The PDK used here is ASAP7 with modified .lib files: the timing, capacitance and power values were changed, while the .lef, .gds and wire RC files are unchanged. All results below are for the modified .lib, and differ from what the original PDK gives.

### config.mk
export PLATFORM = asap7
export DESIGN_NAME = seven_seg_display_driver
export DESIGN_NICKNAME = d
export VERILOG_FILES = /design/src/rtl/seven_seg_pkg.sv /design/src/rtl/seven_seg_display_driver_seg7_glyph_decoder.sv /design/src/rtl/seven_seg_display_driver.sv
export SDC_FILE = /design/constraint.sdc
export NUM_CORES = 1
export LEC_CHECK = 0
export BC_NLDM_LIB_FILES = /design/modified/asap7sc7p5t_AO_RVT_FF_nldm_211120.lib /design/modified/asap7sc7p5t_INVBUF_RVT_FF_nldm_220122.lib /design/modified/asap7sc7p5t_OA_RVT_FF_nldm_211120.lib /design/modified/asap7sc7p5t_SIMPLE_RVT_FF_nldm_211120.lib /design/modified/asap7sc7p5t_SEQ_RVT_FF_nldm_220123.lib
export BUFFER_PORTS_ARGS = -buffer_cell BUFx2_ASAP7_75t_R
export CORE_ASPECT_RATIO = 1.1
export CORE_MARGIN = 1
export CORE_UTILIZATION = 60
export CORNER = BC
export CTS_CLUSTER_DIAMETER = 15
export DETAILED_ROUTE_END_ITERATION = 12
export PLACE_DENSITY = 0.89
export SLEW_MARGIN = 5
export SYNTH_ARGS = -nofsm -noshare
export SYNTH_HDL_FRONTEND = slang
export SYNTH_SLANG_ARGS = --single-unit
### constraint.sdc
# times in ps, capacitances in fF
create_clock -name clk -period 380 [get_ports clk]
set_input_delay 38 -clock clk [delete_from_list [all_inputs] [get_ports clk]]
set_output_delay 38 -clock clk [all_outputs]
set_load 10 [all_outputs]
### src/rtl/seven_seg_pkg.sv
// Shared types and constants for the seven-segment display driver.
package seven_seg_pkg;

    // Glyph codes: 0..15 are the hex digits themselves, followed by specials.
    typedef enum logic [4:0] {
        GLYPH_0     = 5'd0,
        GLYPH_1     = 5'd1,
        GLYPH_2     = 5'd2,
        GLYPH_3     = 5'd3,
        GLYPH_4     = 5'd4,
        GLYPH_5     = 5'd5,
        GLYPH_6     = 5'd6,
        GLYPH_7     = 5'd7,
        GLYPH_8     = 5'd8,
        GLYPH_9     = 5'd9,
        GLYPH_A     = 5'd10,
        GLYPH_B     = 5'd11,
        GLYPH_C     = 5'd12,
        GLYPH_D     = 5'd13,
        GLYPH_E     = 5'd14,
        GLYPH_F     = 5'd15,
        GLYPH_DASH  = 5'd16,
        GLYPH_H     = 5'd17,
        GLYPH_BLANK = 5'd18
    } glyph_t;

    localparam logic MODE_DEC = 1'b0;
    localparam logic MODE_HEX = 1'b1;

    typedef logic [1:0] digit_idx_t;

    // All segments off (active-low).
    localparam logic [6:0] SEG_OFF = 7'b1111111;

endpackage

### src/rtl/seven_seg_display_driver_seg7_glyph_decoder.sv
// Combinational map from glyph code to active-low {g,f,e,d,c,b,a} pattern.
module seg7_glyph_decoder
    import seven_seg_pkg::*;
(
    input  glyph_t     glyph,
    output logic [6:0] seg
);

    // Glyph lookup; anything unrecognised shows blank.
    always_comb begin
        seg = SEG_OFF;
        case (glyph)
            GLYPH_0:     seg = 7'b1000000;
            GLYPH_1:     seg = 7'b1111001;
            GLYPH_2:     seg = 7'b0100100;
            GLYPH_3:     seg = 7'b0110000;
            GLYPH_4:     seg = 7'b0011001;
            GLYPH_5:     seg = 7'b0010010;
            GLYPH_6:     seg = 7'b0000010;
            GLYPH_7:     seg = 7'b1111000;
            GLYPH_8:     seg = 7'b0000000;
            GLYPH_9:     seg = 7'b0010000;
            GLYPH_A:     seg = 7'b0001000;
            GLYPH_B:     seg = 7'b0000011;
            GLYPH_C:     seg = 7'b1000110;
            GLYPH_D:     seg = 7'b0100001;
            GLYPH_E:     seg = 7'b0000110;
            GLYPH_F:     seg = 7'b0001110;
            GLYPH_DASH:  seg = 7'b0111111;
            GLYPH_H:     seg = 7'b0001001;
            GLYPH_BLANK: seg = SEG_OFF;
            default:     seg = SEG_OFF;
        endcase
    end

endmodule

### src/rtl/seven_seg_display_driver.sv
// Four-digit multiplexed common-anode display driver. Shows a signed 6-bit
// value as sign-magnitude decimal or as raw hex; inputs are captured once per
// scan frame so a frame never mixes two values.
module seven_seg_display_driver
    import seven_seg_pkg::*;
#(
    parameter int REFRESH_DIV = 100000
) (
    input  logic       clk,
    input  logic       reset,
    input  logic       display_mode,
    input  logic [5:0] display_result,
    output logic [3:0] an,
    output logic [6:0] seg,
    output logic       dp
);

    localparam int CNT_W = (REFRESH_DIV > 1) ? $clog2(REFRESH_DIV) : 1;
    localparam logic [CNT_W-1:0] TICK_LAST = CNT_W'(REFRESH_DIV - 1);

    logic [CNT_W-1:0] tick_cnt;
    logic             tick;
    digit_idx_t       digit_idx;
    logic [5:0]       snap_value;
    logic             snap_mode;

    logic [5:0]       mag;
    logic [1:0]       tens;
    logic [3:0]       ones;
    glyph_t           cur_glyph;
    logic [6:0]       cur_seg;

    assign tick = (tick_cnt == TICK_LAST);
    assign dp   = 1'b1;

    // Slot timer and digit index; the index steps once per completed slot.
    always_ff @(posedge clk) begin
        if (reset) begin
            tick_cnt  <= '0;
            digit_idx <= '0;
        end else if (tick) begin
            tick_cnt  <= '0;
            digit_idx <= digit_idx + 2'd1;
        end else begin
            tick_cnt  <= tick_cnt + CNT_W'(1);
        end
    end

    // Capture the inputs at the end of digit 3 so the next frame is coherent.
    always_ff @(posedge clk) begin
        if (reset) begin
            snap_value <= '0;
            snap_mode  <= MODE_DEC;
        end else if (tick && (digit_idx == 2'd3)) begin
            snap_value <= display_result;
            snap_mode  <= display_mode;
        end
    end

    // Magnitude and tens/ones split; magnitude never exceeds 32.
    always_comb begin
        mag  = snap_value[5] ? 6'(-snap_value) : snap_value;
        tens = 2'd0;
        ones = mag[3:0];
        if (mag >= 6'd30) begin
            tens = 2'd3;
            ones = 4'(mag - 6'd30);
        end else if (mag >= 6'd20) begin
            tens = 2'd2;
            ones = 4'(mag - 6'd20);
        end else if (mag >= 6'd10) begin
            tens = 2'd1;
            ones = 4'(mag - 6'd10);
        end
    end

    // Choose the glyph for the digit currently being scanned.
    always_comb begin
        cur_glyph = GLYPH_BLANK;
        if (snap_mode == MODE_HEX) begin
            case (digit_idx)
                2'd0:    cur_glyph = glyph_t'({1'b0, snap_value[3:0]});
                2'd1:    cur_glyph = glyph_t'({3'b000, snap_value[5:4]});
                2'd2:    cur_glyph = GLYPH_BLANK;
                default: cur_glyph = GLYPH_H;
            endcase
        end else begin
            case (digit_idx)
                2'd0:    cur_glyph = glyph_t'({1'b0, ones});
                2'd1:    cur_glyph = (tens == 2'd0) ? GLYPH_BLANK
                                                    : glyph_t'({3'b000, tens});
                2'd2:    cur_glyph = snap_value[5] ? GLYPH_DASH : GLYPH_BLANK;
                default: cur_glyph = GLYPH_BLANK;
            endcase
        end
    end

    seg7_glyph_decoder u_glyph_decoder (
        .glyph (cur_glyph),
        .seg   (cur_seg)
    );

    // Registered anode/cathode drive, one cycle behind the scan state.
    always_ff @(posedge clk) begin
        if (reset) begin
            an  <= 4'b1111;
            seg <= SEG_OFF;
        end else begin
            an  <= ~(4'b0001 << digit_idx);
            seg <= cur_seg;
        end
    end

endmodule
### asap7_excerpts/config.mk
# Some lines of asap7/config.mk
# The design's config.mk overrides what is set with ?=.
export DONT_USE_CELLS          = *x1p*_ASAP7* *xp*_ASAP7*
export DONT_USE_CELLS          += SDF* ICG*
export PLACE_DENSITY ?= 0.60
export MIN_ROUTING_LAYER       ?= M2
export MIN_CLK_ROUTING_LAYER   ?= M4
export MAX_ROUTING_LAYER       ?= M7
### asap7_excerpts/tech.lef
# Some lines of asap7/lef/asap7_tech_1x_201209.lef
LAYER M1
  TYPE ROUTING ;
  DIRECTION VERTICAL ;
  PITCH 0.036 ;
  WIDTH 0.018 ;
END M1
LAYER M2
  TYPE ROUTING ;
  DIRECTION HORIZONTAL ;
  WIDTH 0.018 ;
  PITCH 0.045 0.036 ;
END M2
LAYER M3
  TYPE ROUTING ;
  DIRECTION VERTICAL ;
  PITCH 0.036 ;
  WIDTH 0.018 ;
END M3
LAYER M4
  TYPE ROUTING ;
  DIRECTION HORIZONTAL ;
  PITCH 0.048 ;
  WIDTH 0.024 ;
END M4
LAYER M5
  TYPE ROUTING ;
  DIRECTION VERTICAL ;
  PITCH 0.048 ;
  WIDTH 0.024 ;
END M5
LAYER M6
  TYPE ROUTING ;
  DIRECTION HORIZONTAL ;
  PITCH 0.064 ;
  WIDTH 0.032 ;
END M6
LAYER M7
  TYPE ROUTING ;
  DIRECTION VERTICAL ;
  PITCH 0.064 ;
  WIDTH 0.032 ;
  TYPE ROUTING ;
  DIRECTION VERTICAL ;
END M7
# Some lines of asap7/lef/asap7sc7p5t_28_R_1x_220121a.lef
SITE asap7sc7p5t
  CLASS CORE ;
  SIZE 0.054 BY 0.270 ;
END asap7sc7p5t
### asap7_excerpts/setRC.tcl
# Some lines of asap7/setRC.tcl
# Resistance in kohm and capacitance in fF, per um of wire. Final timing uses extracted values instead.
set_layer_rc -layer M2 -resistance 4.62311E-02 -capacitance 1.84542E-01
set_layer_rc -layer M3 -resistance 3.63251E-02 -capacitance 1.53955E-01
set_layer_rc -layer M4 -resistance 2.03083E-02 -capacitance 1.89434E-01
set_layer_rc -layer M5 -resistance 1.93005E-02 -capacitance 1.71593E-01
set_layer_rc -layer M6 -resistance 1.18619E-02 -capacitance 1.76146E-01
set_layer_rc -layer M7 -resistance 1.25311E-02 -capacitance 1.47030E-01
set_wire_rc -signal -resistance 3.23151E-02 -capacitance 1.73323E-01
set_wire_rc -clock -resistance 5.13971E-02 -capacitance 1.44549E-01
### asap7_excerpts/modified/cells.lib
/* Modified .lib (not the original ASAP7 values) */
/* An excerpt, not the whole library; the values are the modified ones that the flow read. Cells:
   for some kinds of gate, the type with the most total area after synthesis. Some cells of the
   worst setup path after layout are included. Delay tables are given for some arcs of that path,
   cut to the rows and columns near its slews and loads. Of an arc's conditions, only those that set
   its delay on the path are kept. Further tables are examples, with their first few index points
   only. Units and nominal conditions, the same in each file, are given once. Everything else is
   left out. */
/* /design/modified/asap7sc7p5t_AO_RVT_FF_nldm_211120.lib (modified) */
library (asap7sc7p5t_AO_RVT_FF_nldm_211120) {
  delay_model : table_lookup;
  capacitive_load_unit (1,ff);
  leakage_power_unit : "1pW";
  time_unit : "1ps";
  voltage_unit : "1V";
  input_threshold_pct_fall : 50;
  input_threshold_pct_rise : 50;
  nom_voltage : 0.77;
  output_threshold_pct_fall : 50;
  output_threshold_pct_rise : 50;
  slew_lower_threshold_pct_fall : 10;
  slew_lower_threshold_pct_rise : 10;
  slew_upper_threshold_pct_fall : 90;
  slew_upper_threshold_pct_rise : 90;
  lu_table_template (delay_template_7x7_x1) {
    variable_1 : input_net_transition;
    variable_2 : total_output_net_capacitance;
  }
  cell (AO21x1_ASAP7_75t_R) {
    area : 0.08748;
    leakage_power () {
      value : 155.829;
    }
    pin (Y) {
      direction : output;
      function : "(A1 * A2) + (B)";
    }
    pin (A1) {
      direction : input;
      capacitance : 0.489806;
    }
    pin (A2) {
      direction : input;
      capacitance : 0.500997;
    }
    pin (B) {
      direction : input;
      capacitance : 0.501226;
    }
  }
  cell (AO221x1_ASAP7_75t_R) {
    area : 0.1458;
    pin (Y) {
      direction : output;
      function : "(A1 * A2) + (B1 * B2) + (C)";
      timing () {
        related_pin : "B1";
        timing_sense : positive_unate;
        timing_type : combinational;
        when : "(A1 * !A2 * B2 * !C)";
        cell_rise (delay_template_7x7_x1) {
          index_1 ("5, 10, 20");
          index_2 ("0.72, 1.44");
          values ( \
            "16.0924, 18.5675", \
            "17.3767, 19.8438", \
            "20.0434, 22.5031" \
          );
        }
      }
    }
    pin (A1) {
      direction : input;
      capacitance : 0.414274;
    }
    pin (A2) {
      direction : input;
      capacitance : 0.387267;
    }
    pin (B1) {
      direction : input;
      capacitance : 0.450644;
    }
    pin (B2) {
      direction : input;
      capacitance : 0.424693;
    }
    pin (C) {
      direction : input;
      capacitance : 0.422185;
    }
  }
}
/* /design/modified/asap7sc7p5t_INVBUF_RVT_FF_nldm_220122.lib (modified) */
library (asap7sc7p5t_INVBUF_RVT_FF_nldm_211120) {
  lu_table_template (delay_template_7x7_x1) {
    variable_1 : input_net_transition;
    variable_2 : total_output_net_capacitance;
  }
  power_lut_template (power_template_7x7_x1) {
    variable_1 : input_transition_time;
    variable_2 : total_output_net_capacitance;
  }
  cell (BUFx2_ASAP7_75t_R) {
    area : 0.0729;
    leakage_power () {
      value : 161.78;
    }
    pin (Y) {
      direction : output;
      function : "A";
      timing () {
        related_pin : "A";
        timing_sense : positive_unate;
        timing_type : combinational;
        cell_rise (delay_template_7x7_x1) {
          index_1 ("5, 10");
          index_2 ("1.44, 2.88, 5.76");
          values ( \
            "9.62475, 11.3593, 14.4352", \
            "10.7812, 12.5114, 15.5891" \
          );
        }
      }
      internal_power () {
        related_pin : "A";
        rise_power (power_template_7x7_x1) {
          index_1 ("5, 10, 20");
          index_2 ("1.44, 2.88");
          values ( \
            "0.261356, 0.273283", \
            "0.253533, 0.263919", \
            "0.246891, 0.254147" \
          );
        }
      }
    }
    pin (A) {
      direction : input;
      capacitance : 0.542419;
    }
  }
  cell (INVx1_ASAP7_75t_R) {
    area : 0.04374;
    leakage_power () {
      value : 46.6412;
    }
    pin (Y) {
      direction : output;
      function : "!A";
      timing () {
        related_pin : "A";
        timing_sense : negative_unate;
        timing_type : combinational;
        cell_fall (delay_template_7x7_x1) {
          index_1 ("40, 80");
          index_2 ("5.76, 11.52, 23.04");
          values ( \
            "27.5224, 41.316, 68.1465", \
            "35.9832, 53.5653, 80.9179" \
          );
        }
      }
    }
    pin (A) {
      direction : input;
      capacitance : 0.540136;
    }
  }
}
/* /design/modified/asap7sc7p5t_OA_RVT_FF_nldm_211120.lib (modified) */
library (asap7sc7p5t_OA_RVT_FF_nldm_211120) {
  lu_table_template (delay_template_7x7_x1) {
    variable_1 : input_net_transition;
    variable_2 : total_output_net_capacitance;
  }
  cell (OA211x2_ASAP7_75t_R) {
    area : 0.11664;
    leakage_power () {
      value : 148.325;
    }
    pin (Y) {
      direction : output;
      function : "(A1 * B * C) + (A2 * B * C)";
    }
    pin (A1) {
      direction : input;
      capacitance : 0.400463;
    }
    pin (A2) {
      direction : input;
      capacitance : 0.42211;
    }
    pin (B) {
      direction : input;
      capacitance : 0.323393;
    }
    pin (C) {
      direction : input;
      capacitance : 0.330973;
    }
  }
  cell (OA21x2_ASAP7_75t_R) {
    area : 0.10206;
    pin (Y) {
      direction : output;
      function : "(A1 * B) + (A2 * B)";
      timing () {
        related_pin : "A2";
        timing_sense : positive_unate;
        timing_type : combinational;
        cell_fall (delay_template_7x7_x1) {
          index_1 ("10, 20");
          index_2 ("1.44, 2.88");
          values ( \
            "20.2996, 23.0013", \
            "23.6295, 26.3443" \
          );
        }
      }
    }
    pin (A1) {
      direction : input;
      capacitance : 0.457584;
    }
    pin (A2) {
      direction : input;
      capacitance : 0.479883;
    }
    pin (B) {
      direction : input;
      capacitance : 0.470878;
    }
  }
}
/* /design/modified/asap7sc7p5t_SIMPLE_RVT_FF_nldm_211120.lib (modified) */
library (asap7sc7p5t_SIMPLE_RVT_FF_nldm_250407) {
  lu_table_template (delay_template_7x7) {
    variable_1 : input_net_transition;
    variable_2 : total_output_net_capacitance;
  }
  power_lut_template (power_template_7x7) {
    variable_1 : input_transition_time;
    variable_2 : total_output_net_capacitance;
  }
  cell (AND3x1_ASAP7_75t_R) {
    area : 0.08748;
    cell_leakage_power : 109.62;
    leakage_power () {
      value : 109.62;
    }
    pin (Y) {
      direction : output;
      function : "(A * B * C)";
      timing () {
        related_pin : "A";
        timing_sense : positive_unate;
        timing_type : combinational;
        cell_rise (delay_template_7x7) {
          index_1 ("5, 10");
          index_2 ("0.72, 1.44");
          values ( \
            "17.3172, 20.1316", \
            "18.6977, 21.4965" \
          );
        }
      }
    }
    pin (A) {
      direction : input;
      capacitance : 0.444259;
    }
    pin (B) {
      direction : input;
      capacitance : 0.416464;
    }
    pin (C) {
      direction : input;
      capacitance : 0.438884;
    }
  }
  cell (MAJx2_ASAP7_75t_R) {
    area : 0.13122;
    cell_leakage_power : 178.717;
    leakage_power () {
      value : 178.717;
    }
    pin (Y) {
      direction : output;
      function : "(A * B) + (A * C) + (B * C)";
      timing () {
        related_pin : "A";
        timing_sense : positive_unate;
        timing_type : combinational;
        cell_rise (delay_template_7x7) {
          index_1 ("5, 10");
          index_2 ("1.44, 2.88");
          values ( \
            "19.4251, 22.4305", \
            "21.1134, 24.1141" \
          );
        }
      }
    }
    pin (A) {
      direction : input;
      capacitance : 0.554475;
    }
    pin (B) {
      direction : input;
      capacitance : 1.05059;
    }
    pin (C) {
      direction : input;
      capacitance : 0.90473;
    }
  }
  cell (NAND2x1_ASAP7_75t_R) {
    area : 0.08748;
    cell_leakage_power : 119.027;
    leakage_power () {
      value : 119.027;
    }
    pin (Y) {
      direction : output;
      function : "(!A) + (!B)";
      timing () {
        related_pin : "A";
        timing_sense : negative_unate;
        timing_type : combinational;
        cell_rise (delay_template_7x7) {
          index_1 ("10, 20");
          index_2 ("5.76, 11.52, 23.04");
          values ( \
            "15.6405, 25.9795, 46.5848", \
            "17.9873, 28.3544, 48.9898" \
          );
        }
      }
      internal_power () {
        related_pin : "B";
        rise_power (power_template_7x7) {
          index_1 ("5, 10, 20");
          index_2 ("0.72, 1.44");
          values ( \
            "0.33669, 0.368111", \
            "0.307081, 0.334342", \
            "0.296613, 0.312922" \
          );
        }
      }
    }
    pin (A) {
      direction : input;
      capacitance : 0.722917;
    }
    pin (B) {
      direction : input;
      capacitance : 0.723969;
    }
  }
  cell (NOR3x1_ASAP7_75t_R) {
    area : 0.16038;
    cell_leakage_power : 71.7603;
    leakage_power () {
      value : 71.7603;
    }
    pin (Y) {
      direction : output;
      function : "(!A * !B * !C)";
      timing () {
        related_pin : "A";
        timing_sense : negative_unate;
        timing_type : combinational;
        cell_rise (delay_template_7x7) {
          index_1 ("5, 10");
          index_2 ("0.72, 1.44");
          values ( \
            "6.5491, 8.56408", \
            "7.87921, 9.92119" \
          );
        }
      }
    }
    pin (A) {
      direction : input;
      capacitance : 1.263;
    }
    pin (B) {
      direction : input;
      capacitance : 1.22891;
    }
    pin (C) {
      direction : input;
      capacitance : 1.19434;
    }
  }
  cell (OR3x1_ASAP7_75t_R) {
    area : 0.08748;
    cell_leakage_power : 157.991;
    leakage_power () {
      value : 157.991;
    }
    pin (Y) {
      direction : output;
      function : "(A) + (B) + (C)";
    }
    pin (A) {
      direction : input;
      capacitance : 0.627547;
    }
    pin (B) {
      direction : input;
      capacitance : 0.58866;
    }
    pin (C) {
      direction : input;
      capacitance : 0.620417;
    }
  }
  cell (OR5x1_ASAP7_75t_R) {
    area : 0.11664;
    pin (Y) {
      direction : output;
      function : "(A) + (B) + (C) + (D) + (E)";
      timing () {
        related_pin : "E";
        timing_sense : positive_unate;
        timing_type : combinational;
        cell_fall (delay_template_7x7) {
          index_1 ("5, 10, 20");
          index_2 ("0.72, 1.44, 2.88, 5.76");
          values ( \
            "25.5217, 28.0936, 32.2664, 39.1521", \
            "26.1986, 28.764, 32.9456, 39.8262", \
            "27.3766, 29.9441, 34.1199, 40.9901" \
          );
        }
      }
    }
    pin (A) {
      direction : input;
      capacitance : 0.544646;
    }
    pin (B) {
      direction : input;
      capacitance : 0.501579;
    }
    pin (C) {
      direction : input;
      capacitance : 0.499655;
    }
    pin (D) {
      direction : input;
      capacitance : 0.500045;
    }
    pin (E) {
      direction : input;
      capacitance : 0.539183;
    }
  }
  cell (TIEHIx1_ASAP7_75t_R) {
    area : 0.04374;
    cell_leakage_power : 1.66915;
    leakage_power () {
      value : 1.66915;
    }
    pin (H) {
      direction : output;
      function : "1";
    }
  }
  cell (XNOR2x2_ASAP7_75t_R) {
    area : 0.16038;
    cell_leakage_power : 177.52;
    leakage_power () {
      value : 177.52;
    }
    pin (Y) {
      direction : output;
      function : "(A * B) + (!A * !B)";
      timing () {
        related_pin : "A";
        timing_sense : negative_unate;
        timing_type : combinational;
        when : "!B";
        cell_fall (delay_template_7x7) {
          index_1 ("10, 20, 40");
          index_2 ("1.44, 2.88");
          values ( \
            "27.6547, 30.4118", \
            "30.2097, 32.9547", \
            "33.6778, 36.4232" \
          );
        }
      }
    }
    pin (A) {
      direction : input;
      capacitance : 0.952371;
    }
    pin (B) {
      direction : input;
      capacitance : 0.892619;
    }
  }
}
/* /design/modified/asap7sc7p5t_SEQ_RVT_FF_nldm_220123.lib (modified) */
library (asap7sc7p5t_SEQ_RVT_FF_nldm_220123) {
  lu_table_template (delay_template_7x7) {
    variable_1 : input_net_transition;
    variable_2 : total_output_net_capacitance;
  }
  power_lut_template (passive_power_template_7x1) {
    variable_1 : input_transition_time;
  }
  cell (DFFHQNx1_ASAP7_75t_R) {
    area : 0.2916;
    leakage_power () {
      value : 299.889;
    }
    pin (QN) {
      direction : output;
      function : "IQN";
      timing () {
        related_pin : "CLK";
        timing_sense : non_unate;
        timing_type : rising_edge;
        cell_rise (delay_template_7x7) {
          index_1 ("10, 20");
          index_2 ("5.76, 11.52");
          values ( \
            "57.466, 74.7152", \
            "60.2519, 77.4855" \
          );
        }
      }
    }
    pin (CLK) {
      direction : input;
      capacitance : 0.443708;
      internal_power () {
        when : "(!D * !QN)";
        fall_power (passive_power_template_7x1) {
          index_1 ("5, 10, 20");
          values ( \
            "1.10951, 1.10055, 1.09258" \
          );
        }
      }
    }
    pin (D) {
      direction : input;
      capacitance : 0.528147;
    }
    ff (IQN,IQNN) {
      clocked_on : "CLK";
      next_state : "!D";
    }
  }
}
Results with the modified .lib:
Use of the excerpt's cells after synthesis

Cells by type:

| library cell     | count | area (um^2) |
|---|---|---|
| DFFHQNx1         | 37    | 10.789 |
| BUFx2            | 35    | 2.552 |
| NAND2x1          | 25    | 2.187 |
| AND3x1           | 23    | 2.012 |
| OA211x2          | 15    | 1.750 |
| OR3x1            | 16    | 1.400 |
| AO21x1           | 15    | 1.312 |
| INVx1            | 28    | 1.225 |
| XNOR2x2          | 6     | 0.962 |
| OA21x2           | 9     | 0.919 |
| NOR3x1           | 4     | 0.642 |
| OR5x1            | 3     | 0.350 |
| AO221x1          | 2     | 0.292 |
| MAJx2            | 1     | 0.131 |
| TIEHIx1          | 1     | 0.044 |
| other types (20) | 76    | 8.413 |
| all cells        | 296   | 34.977 |

Slew, load and delay along the final worst setup path

Loads are pin plus wire capacitance. Wire resistance can move a delay away from a plain table lookup.

Kind: reg2reg
Launch clock arrival: 27.8 ps

Arc by arc:

| library cell | pins    | edge in and out | input wire delay (ps) | slew at the input (ps) | load (fF) | cell delay (ps) | output arrival (ps) |
|---|---|---|---|---|---|---|---|
| DFFHQNx1     | CLK->QN | rise->rise      | 0.0                   | 18.1                   | 7.87      | 65.5            | 93.3 |
| INVx1        | A->Y    | rise->fall      | 0.2                   | 60.2                   | 7.87      | 37.3            | 130.8 |
| OA211x2      | B->Y    | fall->fall      | 0.5                   | 52.6                   | 0.59      | 43.4            | 174.7 |
| OA21x2       | A2->Y   | fall->fall      | 0.0                   | 11.6                   | 0.62      | 19.3            | 194.0 |
| OR5x1        | E->Y    | fall->fall      | 0.0                   | 6.6                    | 2.30      | 30.7            | 224.8 |
| NAND2x1      | A->Y    | fall->rise      | 0.1                   | 16.5                   | 6.54      | 18.1            | 243.0 |
| XNOR2x2      | A->Y    | rise->fall      | 0.9                   | 31.6                   | 0.94      | 31.2            | 275.1 |
| OAI21x1      | A2->Y   | fall->rise      | 0.1                   | 8.2                    | 0.56      | 8.8             | 284.0 |
| AO221x1      | B1->Y   | rise->rise      | 0.0                   | 19.9                   | 0.56      | 19.5            | 303.5 |

Arrival: 303.6 ps
Data required time: 400.9 ps
Path slack: 97.3 ps

Results with the modified .lib:
==> flow_summary.ini <==
[status]
status = complete, no violations

[power_and_ir_drop]
seq_power_share_pct = 66.2
p_per_area_mw_per_mm2 = 9411
p_leak_uw = 0.04127
p_int_uw = 280.7
p_comb_share_pct = 5.4
p_clk_share_pct = 28.4
swShare_pct = 17.64
power_switching_uw = 60.13
irDropWorstVdd_mv = 1.950

[cts]
cts_inserted_buffers = 5
cts.repair.resized = 0
postCtsSetupBuffers = 0
cts-root-buf = BUFx2
cts_hold_repair.buffers = 0
cts_tree = done
ctsHtreeMaxLevel = 2
clock_sinks = 37
worstSkewPairLatency_ps = 29
cts.clk_slew.worst_paths_ps = 19
clk_path_buf_depth = 2

[worst_hold_path]
min_path_cells = 2
min_path_type = input pin to flop

[sta]
setup_viol = 0
slew_violations = 0
period_share_pct = 74.39
timing.final.crit_period_ps = 282.7
skew_ps = 2.652
slew_headroom_pct = 73.26
setup_tns_ps = 0
grt_setup_unrepaired = false
finalHoldViolations = 0
worst_slew_pin_slew_ps = 85.57
fmax_mhz = 3537

[synthesis]
synth_area_per_cell_um2 = 0.1182
netlist_area_um2 = 34.98
yosysUniqueCellTypes = 35
synth_top_cell_by_area = DFFHQNx1
synth-compound-area-share_pct = 20.84
synth_simple_gate_area_share_pct = 31.97
synth_xor_area_share_pct = 4.627
synth-seq-area-share_pct = 30.85
syn-num-nets = 305
synthAdderAreaFrac_pct = 0.3752
yosysTopAreaCellShare_pct = 30.85
synth_comb_area_leader = simple AND/OR/NAND/NOR gates
synthTopCellsByArea = DFFHQNx1, BUFx2, NAND2x1
syn_inst = 296
ys.warnings.count = 1
synth-seq-cells = 37

[setup_path]
critPathLaunch = snap_value[2]
crit_slowest_cell = DFFHQNx1
cp_max_fo = 13
rrSetupSlack_ps = 97
r2r-end = seg[0]
crit_path_end = seg[0]
cp_top_family = compound AO/OA/AOI/OAI gates
crit_cells = 8
crit_chain = INVx1, OA211x2, OA21x2, OR5x1, NAND2x1, XNOR2x2, OAI21x1, AO221x1
cp_num_buf_inv = 1
ff2ff_path_depth = 8
r2r-start = snap_value[2]
worstPathArrival_ps = 304
endpoint_kind = flop
cp_slowest_stage_delay_ps = 66
start_kind = flop
critPathKind = flop to flop
required_ps = 401

[cells_and_area]
final_common_cell = DFFHQNx1
layout.nets = 295
syn2layout_area_growth_pct = 3.544
regArea_um2 = 10.79
stdcell_area_um2 = 36.22
fillers = 310
drive_gt1_share_pct = 31.36
num_antenna_cells = 0
final_cell_mix = DFFHQNx1, INVx1, NAND2x1
multi_input_area_um2 = 20.22

[placement]
place_hpwl_um = 382.6
placed_area_um2 = 35.41
portBuffers = 19
gp_congestion = 0.5436

[floorplan]
die_area_um2 = 92.86
dieWidth_um = 9.279
dieHeight_um = 10.01
ios = 21
fp.coreArea_um2 = 56.66
fp-row-count = 29
initial_utilization_pct = 61.73

[routing]
drt-vias-per-instance = 6.826
drcViolationCount = 0
ant_nets = 0
wl_um = 514
first_pass_iters = 3
wl_per_cell_um = 1.490
dr_total_vias = 2355
drtIter0Drc = 95

[grt]
grt_pass1_vias = 2083
grtUsageTotal_pct = 7.018
grt_overflow = 0
grt_pass1_wl_um = 876
grt_max_degree = 19

[job]
cap_violations = 0
-- metal layers --
metal,wire length (um),track usage [%]
M7,0,0
M4,41,2.764
M2,210,16.04
M3,256,13.73
M6,0,0
M5,6,1.437
-- worst reg2reg max path: cells and delay by family, from the launching register on --
family / cells / stage delay [ps]
xor+xnor: 1 / 32
simple gates: 2 / 49
compound gates: 4 / 92
flops: 1 / 66
buf+inv: 1 / 37
-- area by class of cell --
| class | instances | area share (%) |
|---|---|---|
| inverter | 29 | 3.543 |
| clock buffer | 6 | 1.651 |
| multi-input combinational | 193 | 55.84 |
| timing repair buffer | 19 | 3.824 |
| sequential | 37 | 29.79 |
| tap | 58 | 4.670 |
| clock inverter | 2 | 0.5636 |
| tie | 1 | 0.1208 |
-- sequential cells by signal (all words and copies together) (netlist names) --
name        flops
digit_idx       2
tick_cnt       17
snap_mode       1
snap_value      6
an              4
seg             7
-- synth_stat cells --
| master | n |
|---|---|
| NOR3x1 | 4 |
| TIEHIx1 | 1 |
| OR4x1 | 6 |
| OR2x2 | 7 |
| AND2x2 | 18 |
| AND2x4 | 1 |
| OA21x2 | 9 |
| NAND2x1 | 25 |
| AND5x1 | 3 |
| OA31x2 | 1 |
| AO21x1 | 15 |
| AO221x1 | 2 |
| AOI211x1 | 2 |
| OR3x1 | 16 |
| OR5x1 | 3 |
| AND3x1 | 23 |
| OA211x2 | 15 |
| AOI221x1 | 1 |
| NAND3x1 | 1 |
| BUFx3 | 1 |
| NOR2x1 | 6 |
| MAJx2 | 1 |
| XOR2x2 | 3 |
| AND4x1 | 6 |
| XNOR2x2 | 6 |
| AOI21x1 | 4 |
| INVx2 | 1 |
| AO32x1 | 3 |
| XNOR2x1 | 1 |
| OAI21x1 | 9 |
| AO31x2 | 1 |
| OAI22x1 | 1 |
| BUFx2 | 35 |
| DFFHQNx1 | 37 |
| INVx1 | 28 |
-- power by group through the flow --
stage / registers (uW) / clock network [uW] / logic, uW
floorplan: 234 / 0 / 15.5
global placement: 234 / 0 / 18.4
detailed placement: 234 / 0 / 18.6
CTS: 226 / 98.0 / 18.6
global route: 225 / 102 / 19.1
finish: 226 / 96.8 / 18.5
-- how the worst min path moves through the flow --
stage,startpoint,endpoint
2_1_floorplan,tick_cnt[16],tick_cnt[16]
3_5_place_dp,tick_cnt[15],tick_cnt[15]
6_report,reset,an[0]
3_3_place_gp,tick_cnt[14],tick_cnt[14]
4_1_cts,reset,an[0]
5_1_grt,reset,an[0]
-- kinds of logic (layout without fill, tap and decap cells) --
| logic type | after synthesis | in the layout |
|---|---|---|
| compound gates | 63 | 63 |
| other cells | 1 | 1 |
| simple gates | 119 | 119 |
| buf+inv | 65 | 56 |
| flops | 37 | 37 |
| fa+ha+maj | 1 | 1 |
| xor+xnor | 10 | 10 |
-- per-stage QoR --
stage	hold slack, ps	setup slack, ps	util [%]	power (uW)	cells
detailed placement	45.38	96.87	62.51	252.5	337
CTS	22.37	100.3	63.92	342.2	345
global placement	44.56	102.5	62.51	252.2	337
global route	21.67	90.40	63.92	346.1	345
finish	22.52	97.31	63.92	340.8	345
floorplan	50.69	137.6	-	249.2	296
Power figures use the tool's default switching activity.
